## src/rtl/id_ex_stage_if.sv

```systemverilog
// ID/EX stage bus: pipeline control, decoded ID operands, forwarding sources
// and the forwarded EX-side outputs. The stage uses the slave view and the
// surrounding pipeline uses the master view.
interface id_ex_stage_if #(
   parameter int N  = 32,
   parameter int RW = 5
);
   // pipeline control
   logic          stall;
   logic          flush;
   // decoded instruction from ID
   logic          id_valid;
   logic [N-1:0]  id_pc;
   logic [RW-1:0] id_rs1;
   logic [RW-1:0] id_rs2;
   logic [RW-1:0] id_rd;
   logic [N-1:0]  id_rs1_data;
   logic [N-1:0]  id_rs2_data;
   logic [N-1:0]  id_imm;
   logic [3:0]    id_alu_sel;
   logic          id_alu_src;
   logic          id_reg_write;
   logic          id_mem_read;
   logic          id_mem_write;
   // forwarding sources
   logic [RW-1:0] exmem_rd;
   logic          exmem_reg_write;
   logic [N-1:0]  exmem_result;
   logic [RW-1:0] memwb_rd;
   logic          memwb_reg_write;
   logic [N-1:0]  memwb_result;
   // stage outputs
   logic          load_use_stall;
   logic          ex_valid;
   logic [N-1:0]  alu_a;
   logic [N-1:0]  alu_b;
   logic [3:0]    alu_sel;
   logic [4:0]    alu_shamt;
   logic [N-1:0]  ex_store_data;
   logic [RW-1:0] ex_rd;
   logic          ex_reg_write;
   logic          ex_mem_read;
   logic          ex_mem_write;
   logic [N-1:0]  ex_pc;

   modport slave (
      input  stall, flush, id_valid, id_pc, id_rs1, id_rs2, id_rd,
             id_rs1_data, id_rs2_data, id_imm, id_alu_sel, id_alu_src,
             id_reg_write, id_mem_read, id_mem_write,
             exmem_rd, exmem_reg_write, exmem_result,
             memwb_rd, memwb_reg_write, memwb_result,
      output load_use_stall, ex_valid, alu_a, alu_b, alu_sel, alu_shamt,
             ex_store_data, ex_rd, ex_reg_write, ex_mem_read, ex_mem_write, ex_pc
   );

   modport master (
      output stall, flush, id_valid, id_pc, id_rs1, id_rs2, id_rd,
             id_rs1_data, id_rs2_data, id_imm, id_alu_sel, id_alu_src,
             id_reg_write, id_mem_read, id_mem_write,
             exmem_rd, exmem_reg_write, exmem_result,
             memwb_rd, memwb_reg_write, memwb_result,
      input  load_use_stall, ex_valid, alu_a, alu_b, alu_sel, alu_shamt,
             ex_store_data, ex_rd, ex_reg_write, ex_mem_read, ex_mem_write, ex_pc
   );
endinterface

```

## src/rtl/id_ex_stage.sv

```systemverilog
// ID/EX pipeline register with EX/MEM and MEM/WB operand forwarding and
// load-use hazard detection. Forwarding is purely combinational on the
// registered instruction, so operands follow the live forwarding sources
// even while the stage is stalled.
module id_ex_stage #(
   parameter int N  = 32,
   parameter int RW = 5
) (
   input logic          clk,
   input logic          rst,      // asynchronous, active-low
   id_ex_stage_if.slave bus
);
   // ALU opcode encoding is shared with the decoder; ADD is the idle opcode.
   localparam logic [3:0] ALU_ADD = 4'd0;

   typedef struct packed {
      logic          valid;
      logic [N-1:0]  pc;
      logic [RW-1:0] rs1;
      logic [RW-1:0] rs2;
      logic [RW-1:0] rd;
      logic [N-1:0]  rs1_data;
      logic [N-1:0]  rs2_data;
      logic [N-1:0]  imm;
      logic [3:0]    alu_sel;
      logic          alu_src;
      logic          reg_write;
      logic          mem_read;
      logic          mem_write;
   } ex_state_t;

   ex_state_t state_reg;
   ex_state_t state_next;
   ex_state_t bubble;
   ex_state_t captured;
   logic      load_use;

   // Load in EX whose destination is a source of the valid instruction in ID.
   always_comb begin
      load_use = state_reg.valid & state_reg.mem_read & (state_reg.rd != '0) &
                 bus.id_valid &
                 ((state_reg.rd == bus.id_rs1) | (state_reg.rd == bus.id_rs2));
   end

   // Bubble contents and the instruction image presented by ID.
   always_comb begin
      bubble             = '0;
      bubble.alu_sel     = ALU_ADD;
      captured           = '0;
      captured.valid     = bus.id_valid;
      captured.pc        = bus.id_pc;
      captured.rs1       = bus.id_rs1;
      captured.rs2       = bus.id_rs2;
      captured.rd        = bus.id_rd;
      captured.rs1_data  = bus.id_rs1_data;
      captured.rs2_data  = bus.id_rs2_data;
      captured.imm       = bus.id_imm;
      captured.alu_sel   = bus.id_alu_sel;
      captured.alu_src   = bus.id_alu_src;
      captured.reg_write = bus.id_reg_write;
      captured.mem_read  = bus.id_mem_read;
      captured.mem_write = bus.id_mem_write;
   end

   // Next-state priority: flush beats stall, stall beats the load-use bubble.
   always_comb begin
      state_next = state_reg;
      if (bus.flush) begin
         state_next = bubble;
      end else if (bus.stall) begin
         state_next = state_reg;
      end else if (load_use) begin
         state_next = bubble;
      end else begin
         state_next = captured;
      end
   end

   // Stage register; reset drops any held instruction immediately.
   always_ff @(posedge clk or negedge rst) begin
      if (!rst) begin
         state_reg         <= '0;
         state_reg.alu_sel <= ALU_ADD;
      end else begin
         state_reg <= state_next;
      end
   end

   // Operand forwarding: index 0 is rs1, index 1 is rs2. x0 never forwards.
   logic [1:0][RW-1:0] src_idx;
   logic [1:0][N-1:0]  src_data;
   logic [1:0][N-1:0]  fwd_data;

   assign src_idx[0]  = state_reg.rs1;
   assign src_idx[1]  = state_reg.rs2;
   assign src_data[0] = state_reg.rs1_data;
   assign src_data[1] = state_reg.rs2_data;

   generate
      for (genvar gi = 0; gi < 2; gi++) begin : g_fwd
         logic hit_exmem;
         logic hit_memwb;
         assign hit_exmem = bus.exmem_reg_write & (bus.exmem_rd != '0) &
                            (bus.exmem_rd == src_idx[gi]);
         assign hit_memwb = bus.memwb_reg_write & (bus.memwb_rd != '0) &
                            (bus.memwb_rd == src_idx[gi]);
         assign fwd_data[gi] = hit_exmem ? bus.exmem_result :
                               hit_memwb ? bus.memwb_result : src_data[gi];
      end
   endgenerate

   assign bus.load_use_stall = load_use;
   assign bus.ex_valid       = state_reg.valid;
   assign bus.alu_a          = fwd_data[0];
   assign bus.alu_b          = state_reg.alu_src ? state_reg.imm : fwd_data[1];
   assign bus.alu_shamt      = state_reg.alu_src ? state_reg.imm[4:0] : fwd_data[1][4:0];
   assign bus.ex_store_data  = fwd_data[1];
   assign bus.alu_sel        = state_reg.alu_sel;
   assign bus.ex_rd          = state_reg.rd;
   assign bus.ex_reg_write   = state_reg.reg_write;
   assign bus.ex_mem_read    = state_reg.mem_read;
   assign bus.ex_mem_write   = state_reg.mem_write;
   assign bus.ex_pc          = state_reg.pc;
endmodule

```

## src/flat_wrapper.sv

```systemverilog
// flat-port wrapper written by rule: the top's interface ports become plain ports
module id_ex_stage_flat 
#(
   parameter int N  = 32,
   parameter int RW = 5
)
  (clk, rst, bus_stall, bus_flush, bus_id_valid, bus_id_pc, bus_id_rs1, bus_id_rs2, bus_id_rd, bus_id_rs1_data, bus_id_rs2_data, bus_id_imm, bus_id_alu_sel, bus_id_alu_src, bus_id_reg_write, bus_id_mem_read, bus_id_mem_write, bus_exmem_rd, bus_exmem_reg_write, bus_exmem_result, bus_memwb_rd, bus_memwb_reg_write, bus_memwb_result, bus_load_use_stall, bus_ex_valid, bus_alu_a, bus_alu_b, bus_alu_sel, bus_alu_shamt, bus_ex_store_data, bus_ex_rd, bus_ex_reg_write, bus_ex_mem_read, bus_ex_mem_write, bus_ex_pc);
  id_ex_stage_if #(.N(N), .RW(RW)) bus_i ();
  input logic clk;
  input logic rst;
  input wire logic [$bits(bus_i.stall)-1:0] bus_stall;
  input wire logic [$bits(bus_i.flush)-1:0] bus_flush;
  input wire logic [$bits(bus_i.id_valid)-1:0] bus_id_valid;
  input wire logic [$bits(bus_i.id_pc)-1:0] bus_id_pc;
  input wire logic [$bits(bus_i.id_rs1)-1:0] bus_id_rs1;
  input wire logic [$bits(bus_i.id_rs2)-1:0] bus_id_rs2;
  input wire logic [$bits(bus_i.id_rd)-1:0] bus_id_rd;
  input wire logic [$bits(bus_i.id_rs1_data)-1:0] bus_id_rs1_data;
  input wire logic [$bits(bus_i.id_rs2_data)-1:0] bus_id_rs2_data;
  input wire logic [$bits(bus_i.id_imm)-1:0] bus_id_imm;
  input wire logic [$bits(bus_i.id_alu_sel)-1:0] bus_id_alu_sel;
  input wire logic [$bits(bus_i.id_alu_src)-1:0] bus_id_alu_src;
  input wire logic [$bits(bus_i.id_reg_write)-1:0] bus_id_reg_write;
  input wire logic [$bits(bus_i.id_mem_read)-1:0] bus_id_mem_read;
  input wire logic [$bits(bus_i.id_mem_write)-1:0] bus_id_mem_write;
  input wire logic [$bits(bus_i.exmem_rd)-1:0] bus_exmem_rd;
  input wire logic [$bits(bus_i.exmem_reg_write)-1:0] bus_exmem_reg_write;
  input wire logic [$bits(bus_i.exmem_result)-1:0] bus_exmem_result;
  input wire logic [$bits(bus_i.memwb_rd)-1:0] bus_memwb_rd;
  input wire logic [$bits(bus_i.memwb_reg_write)-1:0] bus_memwb_reg_write;
  input wire logic [$bits(bus_i.memwb_result)-1:0] bus_memwb_result;
  output wire logic [$bits(bus_i.load_use_stall)-1:0] bus_load_use_stall;
  output wire logic [$bits(bus_i.ex_valid)-1:0] bus_ex_valid;
  output wire logic [$bits(bus_i.alu_a)-1:0] bus_alu_a;
  output wire logic [$bits(bus_i.alu_b)-1:0] bus_alu_b;
  output wire logic [$bits(bus_i.alu_sel)-1:0] bus_alu_sel;
  output wire logic [$bits(bus_i.alu_shamt)-1:0] bus_alu_shamt;
  output wire logic [$bits(bus_i.ex_store_data)-1:0] bus_ex_store_data;
  output wire logic [$bits(bus_i.ex_rd)-1:0] bus_ex_rd;
  output wire logic [$bits(bus_i.ex_reg_write)-1:0] bus_ex_reg_write;
  output wire logic [$bits(bus_i.ex_mem_read)-1:0] bus_ex_mem_read;
  output wire logic [$bits(bus_i.ex_mem_write)-1:0] bus_ex_mem_write;
  output wire logic [$bits(bus_i.ex_pc)-1:0] bus_ex_pc;
  assign bus_i.stall = bus_stall;
  assign bus_i.flush = bus_flush;
  assign bus_i.id_valid = bus_id_valid;
  assign bus_i.id_pc = bus_id_pc;
  assign bus_i.id_rs1 = bus_id_rs1;
  assign bus_i.id_rs2 = bus_id_rs2;
  assign bus_i.id_rd = bus_id_rd;
  assign bus_i.id_rs1_data = bus_id_rs1_data;
  assign bus_i.id_rs2_data = bus_id_rs2_data;
  assign bus_i.id_imm = bus_id_imm;
  assign bus_i.id_alu_sel = bus_id_alu_sel;
  assign bus_i.id_alu_src = bus_id_alu_src;
  assign bus_i.id_reg_write = bus_id_reg_write;
  assign bus_i.id_mem_read = bus_id_mem_read;
  assign bus_i.id_mem_write = bus_id_mem_write;
  assign bus_i.exmem_rd = bus_exmem_rd;
  assign bus_i.exmem_reg_write = bus_exmem_reg_write;
  assign bus_i.exmem_result = bus_exmem_result;
  assign bus_i.memwb_rd = bus_memwb_rd;
  assign bus_i.memwb_reg_write = bus_memwb_reg_write;
  assign bus_i.memwb_result = bus_memwb_result;
  assign bus_load_use_stall = bus_i.load_use_stall;
  assign bus_ex_valid = bus_i.ex_valid;
  assign bus_alu_a = bus_i.alu_a;
  assign bus_alu_b = bus_i.alu_b;
  assign bus_alu_sel = bus_i.alu_sel;
  assign bus_alu_shamt = bus_i.alu_shamt;
  assign bus_ex_store_data = bus_i.ex_store_data;
  assign bus_ex_rd = bus_i.ex_rd;
  assign bus_ex_reg_write = bus_i.ex_reg_write;
  assign bus_ex_mem_read = bus_i.ex_mem_read;
  assign bus_ex_mem_write = bus_i.ex_mem_write;
  assign bus_ex_pc = bus_i.ex_pc;
  id_ex_stage #(.N(N), .RW(RW)) u_core (.clk(clk), .rst(rst), .bus(bus_i));
endmodule
```

## config.mk

```make
export PLATFORM = asap7
export DESIGN_NAME = id_ex_stage_flat
export DESIGN_NICKNAME = d
export VERILOG_FILES = /design/src/rtl/id_ex_stage_if.sv /design/src/rtl/id_ex_stage.sv /design/src/flat_wrapper.sv
export SDC_FILE = /design/constraint.sdc
export NUM_CORES = 1
export LEC_CHECK = 0
export BUFFER_PORTS_ARGS = -buffer_cell BUFx4_ASAP7_75t_R
export CORE_UTILIZATION = 53
export CORNER = BC
export DETAILED_ROUTE_END_ITERATION = 12
export GPL_ROUTABILITY_DRIVEN = 0
export MAX_ROUTING_LAYER = M5
export PLACE_DENSITY_LB_ADDON = 0.3
export SKIP_LAST_GASP = 1
export SYNTH_ARGS = -nofsm -noshare
export SYNTH_HDL_FRONTEND = slang
export SYNTH_SLANG_ARGS = --single-unit
```

## constraint.sdc

```tcl
# times in ps, capacitances in fF
create_clock -name clk -period 300 [get_ports clk]
set_input_delay 15 -clock clk [delete_from_list [all_inputs] [get_ports clk]]
set_output_delay 15 -clock clk [all_outputs]
set_load 5 [all_outputs]
```

Word level (Yosys, flattened, before mapping):

Cells that the tools add are included.

* bits in registers: 152
* input port bits: 232
* output and inout bits: 147
* word-level logic and storage cells: 43

* equality and inequality tests: 7
* multiplexer cells: 9
* bitwise logic cells: 11
* reductions and logical operators: 3

Operator list (count)
* $mux W152: 3
* $mux W32: 5
* $eq A5 B5 Y1: 6
* $reduce_bool A5 Y1: 3
* $and A1 B1 Y1: 10
* $mux W5: 1
* $ne A2 B1 Y1 const B: 1
* $or A1 B1 Y1: 1

Logic depth before layout (Yosys ltp):

Gate-level depths: netlist of run 1.

* depth in word-level cells: 7
* mapped depth: 8
* depth with buffers taken out: 5

Worst setup path before layout of run 1:

Ideal clock, no wire load.

* path kind: register to output
* from: register u_core.state_reg (netlist bit u_core.src_idx[5])
* to: output bus_alu_shamt[4]
* arrival time: 241.4 ps
* required time: 285.0 ps
* path slack: 43.6 ps
* cell stages (with the launch flop): 8
* path buffers: 2
* cells stage by stage: DFFASRHQNx1 > XNOR2x2 > OR5x2 > BUFx3 > OR3x1 > OA31x2 > AO21x1 > BUFx2

* longest elaborated chain between the ends: 5
* elaborated cells between the ends (all ways): 7
* those cells by class: eq/ne: 2; mux: 3; bitwise: 2

Ends and longest elaborated chain
* from (decl): RTL line id_ex_stage.sv:32 `ex_state_t state_reg;`
* from (signal assigned): RTL line id_ex_stage.sv:85 `state_reg <= state_next;`
* $eq A5 B5 Y1: RTL line id_ex_stage.sv:106 `(bus.memwb_rd == src_idx[gi]);`
* $and A1 B1 Y1: RTL line id_ex_stage.sv:105 `assign hit_memwb = bus.memwb_reg_write & (bus.memwb_rd != '0) &`
* $mux W32: RTL line id_ex_stage.sv:108 `hit_memwb ? bus.memwb_result : src_data[gi];`
* $mux W32 (*): RTL line id_ex_stage.sv:107 `assign fwd_data[gi] = hit_exmem ? bus.exmem_result :`
* net bus_ex_store_data[4]: RTL line flat_wrapper.sv:38 `output wire logic [$bits(bus_i.ex_store_data)-1:0] bus_ex_store_data;`
* $mux W5 (*): RTL line id_ex_stage.sv:116 `assign bus.alu_shamt = state_reg.alu_src ? state_reg.imm[4:0] : fwd_data[1][4:0];`
* to (decl): RTL line flat_wrapper.sv:37 `output wire logic [$bits(bus_i.alu_shamt)-1:0] bus_alu_shamt;`

The timed path passes the listed nets; every way through them passes the cells marked *.

Worst setup path after layout of run 1:

* from: register u_core.state_reg (netlist bit u_core.src_idx[9])
* to: output bus_alu_shamt[1]

* longest elaborated chain between the ends: 5
* elaborated cells between the ends (all ways): 7
* those cells by class: eq/ne: 2; mux: 3; bitwise: 2

Ends and longest elaborated chain (RTL line)
* $eq A5 B5 Y1: id_ex_stage.sv:106
* $and A1 B1 Y1: id_ex_stage.sv:105
* $mux W32: id_ex_stage.sv:108
* $mux W32 (*): id_ex_stage.sv:107
* $mux W5 (*): id_ex_stage.sv:116

Every way passes the cells marked *; elsewhere a longest branch is shown, timed or not.

==> summary.md, run 1 <==
| Metric | Value |
|---|---|
| Worst-skew pair later-pin latency | 64 ps |
| Ordered list of cells on the worst path | XNOR2x2, OR5x2, NOR2x2, BUFx6f, OA31x2, AO21x2, BUFx6f |
| Final hold vios | 0 |
| Number of port buffers | 378 |
| Status | finished, violations left |
| Clock transition at path regs | 15 ps |
| Final Skew | 4.817 ps |
| Sequential area share after synthesis | 0.3831 |
| Max IR drop VDD | 6.042 mV |
| Setup_tns | -697.0 ps |
| Dpl hpwl | about 3300 um |
| Power per cell area | a little over 9000 nW/um2 |
| # diodes | 0 |
| Clock sink total | 152 |
| Min-delay worst type | input pin to flop |
| GR Util All Layers | 0.2233 |
| Slew Limit Headroom | 0.1038 |
| RSZ-0062 raised after global routing | true |
| Crit-path max FO | 6 |
| IO Pins | roughly 380 |
| Endpoint class of the critical path | output pin |
| Final Max Slew Viols | 0 |
| Yosys Warn Count | 1 |
| Crit path max-delay family | simple AND/OR/NAND/NOR gates |
| DRT Pass-1 Iters | 4 |
| Crit-path slowest cell | OR5x2 |
| # DRC | 0 |
| DIE HEIGHT | 18.85 um |
| Chip width | around 19 um |
| Most common library cells after synthesis | 183 x AND3x1, 168 x BUFx2, 160 x INVx1 |
| Post-route ant nets | 0 |
| Register bit total from synthesis | around 150 |
| Failing checks | setup timing |
| Critical Path RT | 285 ps |
| Clock root buffer | BUFx4 |
| Fillers | ~1200 |
| Count of nets after finishing | 2192 |
| Vias in the first global route | 14310 |
| H-tree depth | 4 |
| Synthesized area | 150.4 um2 |
| Iter 0 DRT Violations | 629 |
| Remaining global-route overflow | 0 |
| Overall routed net length | ~5300 um |
| Most used cell, CP | BUFx6f |
| Mapped Cells | 1165 |
| Synth top area cells | DFFASRHQNx1 38%, AO32x1 12%, AND3x1 11% |
| Worst EP arrival | between 300 and 400 ps |
| Area grow syn2layout | 52.20% |
| Min Tclk post-route | 318.8 ps |
| Mean Syn Cell Area | 0.1291 um2 |
| Fin worst setup slack | -18.77 ps |
| Core Region | around 280 um2 |
| Initial core utilization | 0.5350 |
| CP Class | flop to output pin |
| First-pass GRT wire length | 7755 um |
| Ys async rst share | 1.000 |
| Yosys top cell area share | 0.3831 |
| Critical path buffers and inverters | 2 |
| Vias per inst | 7.467 |
| Largest register FFs | 64 |
| CTS tree | built |
| Dpl cells | 1674 |
| Largest net degree at the start of global routing | 153 |
| Leakage Power | 0.1293 uW |
| Num CTS Buffers | 17 |
| Most frequent cell after synthesis | AND3x1 |
| Fmax | 3137 MHz |
| Clock buffer depth | 2 |
| DR WL/cell | 2.530 um |
| Final setup fails | 74 |
| Post-Layout Cell Count | 2096 |
| Share of layout cells above drive strength 1 | 0.4762 |
| CP max stage delay | 53 ps |
| Row count | 62 |
| Ys flop type | DFFASRHQNx1 |
| Total number of vias | 15650 |
| Area leader, netlist | DFFASRHQNx1 |
| Worst-Margin Slew | 286.8 ps |
| CP startpoint kind | flop |
| Dpl ws | 40.13 ps |
| Max-cap violations | 0 |
| Period utilization | 1.063 |
| Synth unique cells | 29 |
| Area of the die | around 360 um2 |
-- per-stage QoR --
step / total power, uW / util / cell area [um2] / hold slack [ps]
2_1_floorplan: 1023 / - / 157.0 / -1.904
3_3_place_gp: 1272 / 0.6757 / 190.0 / 34.82
3_5_place_dp: 1277 / 0.6757 / 190.0 / 32.16
4_1_cts: 2085 / 0.7933 / 223.0 / -19.91
5_1_grt: 2186 / 0.8143 / 228.9 / -0.07332
6_report: 2140 / 0.8143 / 228.9 / 2.100
-- repair_timing --
action / 4_1_cts / 5_1_grt
resized for setup: 33 / 144
pin swaps: 7 / 37
endpoints found under the setup margin: 102 / 96
endpoints found under the hold margin: 214 / 7
cloned: 3 / 5
hold buffers: 345 / 10
setup buffers: 13 / 15
-- layout make-up --
cell class | instances | area (um2) | area share
clock buffer | 20 | 3.791 | 0.01656
clock inverter | 11 | 1.677 | 0.007324
inverter | 160 | 7.057 | 0.03083
multi-input combinational | 675 | 72.89 | 0.3184
sequential | 152 | 57.62 | 0.2517
tap | 124 | 3.616 | 0.01580
tie | 152 | 6.648 | 0.02904
timing repair buffer | 802 | 75.63 | 0.3304
-- final timing paths --
check,start,endpoint,slack [ps],cells after the start
worst min-delay path,bus_id_imm[17],u_core.state_reg[25],2,5
worst max register to register,u_core.bus.ex_rd[4],u_core.state_reg[31],40,6
worst min register to register,u_core.bus.ex_pc[9],u_core.bus.ex_pc[9],50,2
max in group asynchronous,rst,u_core.src_data[30],182,5
min in group asynchronous,rst,u_core.state_reg[25],5,5
worst max-delay path,u_core.src_idx[9],bus_alu_shamt[1],-19,7
-- kinds of logic (layout without fill, tap and decap cells) --
logic type	Yosys count	count (layout)	share of synthesized area
other	1	152	0.0002908
flip-flops	152	152	0.3831
AO/OA/AOI/OAI	347	348	0.2740
AND/OR/NAND/NOR	299	299	0.1775
XOR/XNOR	28	28	0.03015
buffers and inverters	338	993	0.1349
-- report_power, final --
| group | switching [uW] | leakage [uW] | internal, uW |
|---|---|---|---|
| Sequential | 33.0 | 0.0162 | 553 |
| Clock | 338 | 0.00438 | 375 |
| Combinational | 404 | 0.109 | 437 |
| Total | 775 | 0.129 | 1370 |
-- worst reg2reg max path, stage delays in order (launching register included) --
cell and delay [ps]:
DFFASRHQNx1 56, XNOR2x2 31, OR5x1 37, AO21x2 23, BUFx3 22, BUFx6f 22, AO32x1 62
-- cells in the final DEF (no fill, tap or decap), types with 4 or more instances in the layout --
cell         count
BUFx12f          5
BUFx10          19
OR5x1            5
OA21x2          31
NOR2x1          31
AOI21x1         64
BUFx6f          70
AO32x1         152
TIEHIx1        152
XNOR2x2         17
BUFx4f          33
INVx3            4
AND3x1         183
DFFASRHQNx1    152
BUFx2          357
INVx1          158
BUFx3           34
AO21x2           5
AO21x1          62
NAND2x1          4
BUFx4          302
OR3x1           63
OA31x2          30
XOR2x2           8
-- layer usage --
metal  wire, um  global-route usage  vias up
M1            -                   -     5565
M2         1448              0.3450     8101
M3         2831              0.3782     1724
M4          753             0.05351      261
M5          269             0.05494        0
M6            0                   -        0
M7            0                   -        -
No activity file was read; power rests on OpenSTA's default activity.
==> inputs of run 2 (changes only) <==
- ABC_AREA: not set -> 1
- CORE_UTILIZATION: 53 -> 54
==> run 2 against run 1 <==
  * The flow still finishes with violations (setup timing)
  * Wire length rose by 10%
  * Clock-buffer cell count rose by 2
  * Non-clock buffer count rose by 188
  * Register-to-register slack improved by 4 ps
  * Synthesized cell count rose by 17%
  * Hold slack improved by 0.62 ps
  * Sequential power fell by 1%
  * Critical path type unchanged
  * Largest power group unchanged
==> summary.md, run 2 <==
| Metric | Value |
|---|---|
| Status | finished, violations left |
| Failing checks | setup timing |
| Share of layout cells above drive strength 1 | 0.4545 |
| Power per cell area | between 8000 and 9000 nW/um2 |
| Iter 0 DRT Violations | 297 |
| Vias in the first global route | 14910 |
| Final hold vios | 0 |
| Area grow syn2layout | 60.19% |
| Ys flop type | DFFASRHQNx1 |
| Most common library cells after synthesis | 405 x INVx1, 249 x OAI21x1, 187 x NAND2x1 |
| Slew Limit Headroom | 0.4850 |
| Vias per inst | 6.544 |
| Post-Layout Cell Count | 2544 |
| Worst-Margin Slew | 164.8 ps |
| Period utilization | 1.021 |
| RSZ-0062 raised after global routing | true |
| Leakage Power | 0.1440 uW |
| GR Util All Layers | 0.2312 |
| Mean Syn Cell Area | 0.1163 um2 |
| # DRC | 0 |
| Mapped Cells | approximately 1400 |
| Synth top area cells | DFFASRHQNx1 36%, OAI21x1 18%, INVx1 11% |
| Fmax | 3263 MHz |
| Area of the die | approximately 370 um2 |
| Fin worst setup slack | -6.438 ps |
| CTS tree | built |
| Area leader, netlist | DFFASRHQNx1 |
| Synthesized area | 158.4 um2 |
| Commonest non-fill, non-tap cells in the layout | 556 x BUFx2, 405 x INVx1, 345 x BUFx4, 249 x OAI21x1, 181 x NAND2x1 |
| Max IR drop VDD | 4.585 mV |
| First-pass GRT wire length | around 8100 um |
| M4 wire length | between 800 and 900 um |
| Dpl cells | a little under 2000 |
| Register bit total from synthesis | 152 |
| Initial core utilization | 0.5459 |
| IO Pins | about 380 |
| Endpoint class of the critical path | output pin |
| Critical Path RT | roughly 290 ps |
| Remaining global-route overflow | 0 |
| Wire length on M2 | 1627 um |
| Final Skew | 4.800 ps |
| Overall routed net length | 5851 um |
| Most frequent cell after synthesis | INVx1 |
| Number of port buffers | between 300 and 400 |
| Clock root buffer | BUFx4 |
| DR WL/cell | 2.300 um |
| Final Max Slew Viols | 0 |
| M3 WL post-DR | 3025 um |
| Yosys Warn Count | 1 |
| Largest register FFs | 64 |
| Count of nets after finishing | 2637 |
| Total number of vias | about 17000 |
| Clock transition at path regs | 13 ps |
| Worst EP arrival | 291 ps |
| Num CTS Buffers | 17 |
| CP Class | flop to output pin |
| Row count | 63 |
| Ys async rst share | 1.000 |
| Clock sink total | 152 |
| DIE HEIGHT | between 15 and 20 um |
| Max-cap violations | 0 |
| Clock buffer depth | 2 |
| Yosys top cell area share | 0.3637 |
| CP startpoint kind | flop |
| Sequential area share after synthesis | 0.3637 |
| Crit-path max FO | 32 |
| Min-delay worst type | input pin to flop |
| Core Region | 290.3 um2 |
| # diodes | 0 |
| Post-route ant nets | 0 |
| Min Tclk post-route | 306.4 ps |
| DRT Pass-1 Iters | 4 |
| H-tree depth | 4 |
| Worst-skew pair later-pin latency | 64 ps |
| Chip width | 19.13 um |
| Dpl hpwl | between 3000 and 4000 um |
| Final setup fails | 22 |
| Synth unique cells | 25 |
| Largest net degree at the start of global routing | 49 |
| Most common cell after layout, fill and taps aside | BUFx2 |
| Hold_ws | about 2.7 ps |
[run 2: cell count changes after synthesis, moves of 12 or more]
cell,previous run,this run
AOI21x1,64,130
INVx1,160,405
NAND2x1,4,187
OA31x2,30,0
OA21x2,31,0
AO32x1,152,0
BUFx2,168,99
OAI21x1,0,249
AND2x2,3,33
AND3x1,183,2
AO21x1,66,0
OR3x1,63,1
NOR2x1,31,43
[run 2: path summary, 6_finish.rpt]
path	startpoint	endpoint	slack, ps	cells past startpoint
max	u_core.src_idx[6]	bus_alu_b[20]	-6	9
min	bus_id_rs2_data[18]	u_core.src_data[50]	3	6
max reg2reg	u_core.bus.ex_rd[4]	u_core.state_reg[38]	45	8
min reg2reg	u_core.state_reg[33]	u_core.state_reg[33]	50	3
max in group asynchronous	rst	u_core.src_data[29]	216	5
min in group asynchronous	rst	u_core.state_reg[39]	15	5
[run 2: area by class of cell]
class                      instances  area (um2)
tie                              152       6.648
sequential                       152       57.62
multi-input combinational        686       74.75
clock inverter                    10      0.8311
timing repair buffer             990       88.43
fill                             880       36.45
tap                              126       3.674
inverter                         406       17.80
clock buffer                      22       4.053
[run 2: worst max-delay path: stages (launching register included)]
cell,delay (ps)
DFFASRHQNx1,46
XOR2x2,24
NAND2x1,11
NOR2x1,14
NAND3x2,22
BUFx12f,23
OAI21x1,17
OAI21x1,15
AOI21x1,8
BUFx4,27
[run 2: kinds of logic after synthesis]
family / synth area share
other cells: 0.0002761
buf+inv: 0.1695
simple gates: 0.1572
flops: 0.3637
xor+xnor: 0.03037
compound gates: 0.2790
[run 2: through the flow]
step | utilization | TNS, ps | instance area [um2] | total power [uW] | setup slack, ps
final | 0.8744 | -54.41 | 253.8 | 2239 | -6.438
after CTS | 0.8139 | 0 | 236.3 | 2127 | 0.6775
after global routing | 0.8744 | -439.8 | 253.8 | 2286 | -9.914
after detailed placement | 0.6959 | 0 | 202.0 | 1307 | 57.99
after floorplan | - | 0 | 165.0 | 1041 | 64.08
after global placement | 0.6959 | 0 | 202.0 | 1302 | 59.06
[run 2: power breakdown]
| group | switching [uW] | internal [uW] | total, uW |
|---|---|---|---|
| Combinational | 490 | 448 | 937 |
| Clock | 330 | 391 | 722 |
| Sequential | 26.2 | 553 | 580 |
[run 2: per-layer routing]
metal  track usage  part of all wire  vias up
M7               -                 0        -
M6               -                 0        0
M5         0.06689             0.054        0
M4         0.05871              0.15      301
M3          0.3755              0.52     1842
M2          0.3655              0.28     8603
M1               -                 -     5901
[run 2: what timing repair did]
action,in CTS,in global routing
endpoints found under the hold margin,193,53
hold buffers,396,157
pin swaps,0,17
gates cloned,0,6
endpoints found under the setup margin,61,97
resized for setup,8,111
setup buffers,2,18
==> inputs of run 3 (changes only) <==
- CORE_UTILIZATION: 54 -> 55
- CTS_BUF_LIST: not set -> BUFx4_ASAP7_75t_R BUFx8_ASAP7_75t_R
- SLEW_MARGIN: not set -> 20
==> run 3 against run 2 <==
  * The run still ends with setup timing unresolved
  * Clock power fell by 13%
  * Critical path type unchanged
  * Hold slack improved by 1.8 ps
  * Clock-buffer cell count fell by 4
  * First-iteration DRC count rose by 4.0%
  * Combinational power fell by 2%
  * Design area fell by 2.6%
  * Global-route usage fell by 0.72 points
  * Sequential power barely moved
  * Non-clock buffer count fell by 90
  * Register-to-register slack improved by 9 ps
  * Die area fell by 1.6%
==> summary.md, run 3 (synthesis results as in run 2) <==
| Metric | Value |
|---|---|
| Final Skew | 6.470 ps |
| Number of port buffers | 378 |
| Initial core utilization | 0.5600 |
| DRT Pass-1 Iters | 4 |
| H-tree depth | 4 |
| Dpl hpwl | approximately 3200 um |
| Final setup fails | 71 |
| Power per cell area | 8601 nW/um2 |
| RSZ-0062 raised after global routing | true |
| Crit-path max FO | 8 |
| Status | finished, violations left |
| Area grow syn2layout | 56.00% |
| Min-delay worst type | input pin to flop |
| Overall routed net length | 5789 um |
| Worst-skew pair later-pin latency | 61 ps |
| Vias per inst | 6.671 |
| First-pass GRT wire length | 7849 um |
| Final Max Slew Viols | 0 |
| Iter 0 DRT Violations | 309 |
| Failing checks | setup timing |
| CP startpoint kind | flop |
| Clock root buffer | BUFx4 |
| M4 wire length | 841 um |
| Wire length on M2 | 1545 um |
| Max-cap violations | 0 |
| CP Class | flop to output pin |
| Hold_ws | 4.544 ps |
| DR WL/cell | 2.362 um |
| Worst-Margin Slew | between 150 and 200 ps |
| Total number of vias | 16350 |
| Clock buffer depth | 2 |
| Count of nets after finishing | about 2500 |
| Setup_tns | -391.2 ps |
| Row count | 62 |
| Most common cell after layout, fill and taps aside | BUFx2 |
| Fmax | approximately 3200 MHz |
| Leakage Power | 0.1381 uW |
| # diodes | 0 |
| Core Region | about 280 um2 |
| Dpl ws | 51.70 ps |
| Fin worst setup slack | -12.74 ps |
| # DRC | 0 |
| Endpoint class of the critical path | output pin |
| Critical Path RT | 285 ps |
| Largest register FFs | 64 |
| Min Tclk post-route | about 310 ps |
| Share of layout cells above drive strength 1 | 0.4401 |
| DIE HEIGHT | between 15 and 20 um |
| Commonest non-fill, non-tap cells in the layout | 460 x BUFx2, 405 x INVx1, 340 x BUFx4, 249 x OAI21x1, 168 x NAND2x1 |
| Worst EP arrival | 298 ps |
| Area of the die | 359.9 um2 |
| CTS tree | built |
| Clock sink total | approximately 150 |
| Post-Layout Cell Count | 2451 |
| IO Pins | 379 |
| Chip width | around 19 um |
| Max IR drop VDD | 4.098 mV |
| Dpl cells | 1938 |
| Largest net degree at the start of global routing | 81 |
| Util after Layout | 0.8736 |
| Final hold vios | 0 |
| GR Util All Layers | 0.2240 |
| Period utilization | 1.042 |
| Num CTS Buffers | 17 |
| M3 WL post-DR | approximately 3000 um |
| Post-route ant nets | 0 |
| Slew Limit Headroom | 0.5125 |
| Remaining global-route overflow | 0 |
| Clock transition at path regs | 16 ps |
| Vias in the first global route | ~15000 |
-- run 3: cell types whose count changed in the layout (fill, tap and decap cells not counted), sizes merged --
cell / delta
BUF: -94
CKINVDC: +2
INV: +1
-- run 3: power breakdown --
group / total [uW] / switching [uW] / internal [uW] / leakage (uW)
logic: 918 / 487 / 431 / 0.118
clock network: 631 / 339 / 292 / 0.00352
registers: 578 / 25.7 / 552 / 0.0162
-- run 3: routing by layer --
layer	track usage	share of wire	vias up
M2	0.3470	0.27	8447
M6	-	0	0
M7	-	0	-
M5	0.06053	0.056	0
M3	0.3771	0.53	1857
M1	-	-	5719
M4	0.05065	0.15	328
-- run 3: final cells by class --
class / instances / area, um2
Timing Repair Buffer: 900 / 81.37
Multi-Input combinational cell: 686 / 75.47
Fill cell: 915 / 35.76
Tie cell: 152 / 6.648
Sequential cell: 152 / 57.62
Clock buffer: 18 / 3.076
Inverter: 406 / 17.82
Tap cell: 124 / 3.616
Clock inverter: 13 / 1.560
-- run 3: path summary, 6_finish.rpt --
check / start / to / slack (ps) / cells past startpoint
max in group asynchronous: rst / u_core.src_data[63] / 215 / 6
worst min-delay path: bus_id_pc[26] / u_core.bus.ex_pc[26] / 5 / 6
worst max-delay path: u_core.src_idx[6] / bus_ex_store_data[25] / -13 / 10
min in group asynchronous: rst / u_core.bus.ex_pc[20] / 12 / 5
worst min register to register: u_core.bus.alu_sel[0] / u_core.bus.alu_sel[0] / 50 / 3
worst max register to register: u_core.bus.ex_rd[1] / u_core.bus.ex_pc[16] / 54 / 7
-- run 3: stage by stage --
stage / total power [uW] / cell area [um2]
after detailed placement: 1308 / 202.4
after global routing: 2162 / 247.2
after global placement: 1303 / 202.4
after floorplan: 1041 / 165.0
final: 2126 / 247.2
after CTS: 2025 / 236.5
-- run 3: what timing repair did --
item                                    4_1_cts  5_1_grt
cloned                                        0        4
endpoints found under the hold margin       211       68
endpoints found under the setup margin       64       81
pin swaps                                     0       13
setup buffers                                 0       17
hold buffers                                396       64
resized for setup                            10      114
-- run 3: critical path: stages (launching register included) --
cell,delay [ps]
DFFASRHQNx1,50
XOR2x2,27
NAND2x2,12
NOR2x2,11
NAND3x2,26
INVx5,16
BUFx12f,22
NAND2x1,14
OAI21x1,12
INVx1,8
BUFx4,21
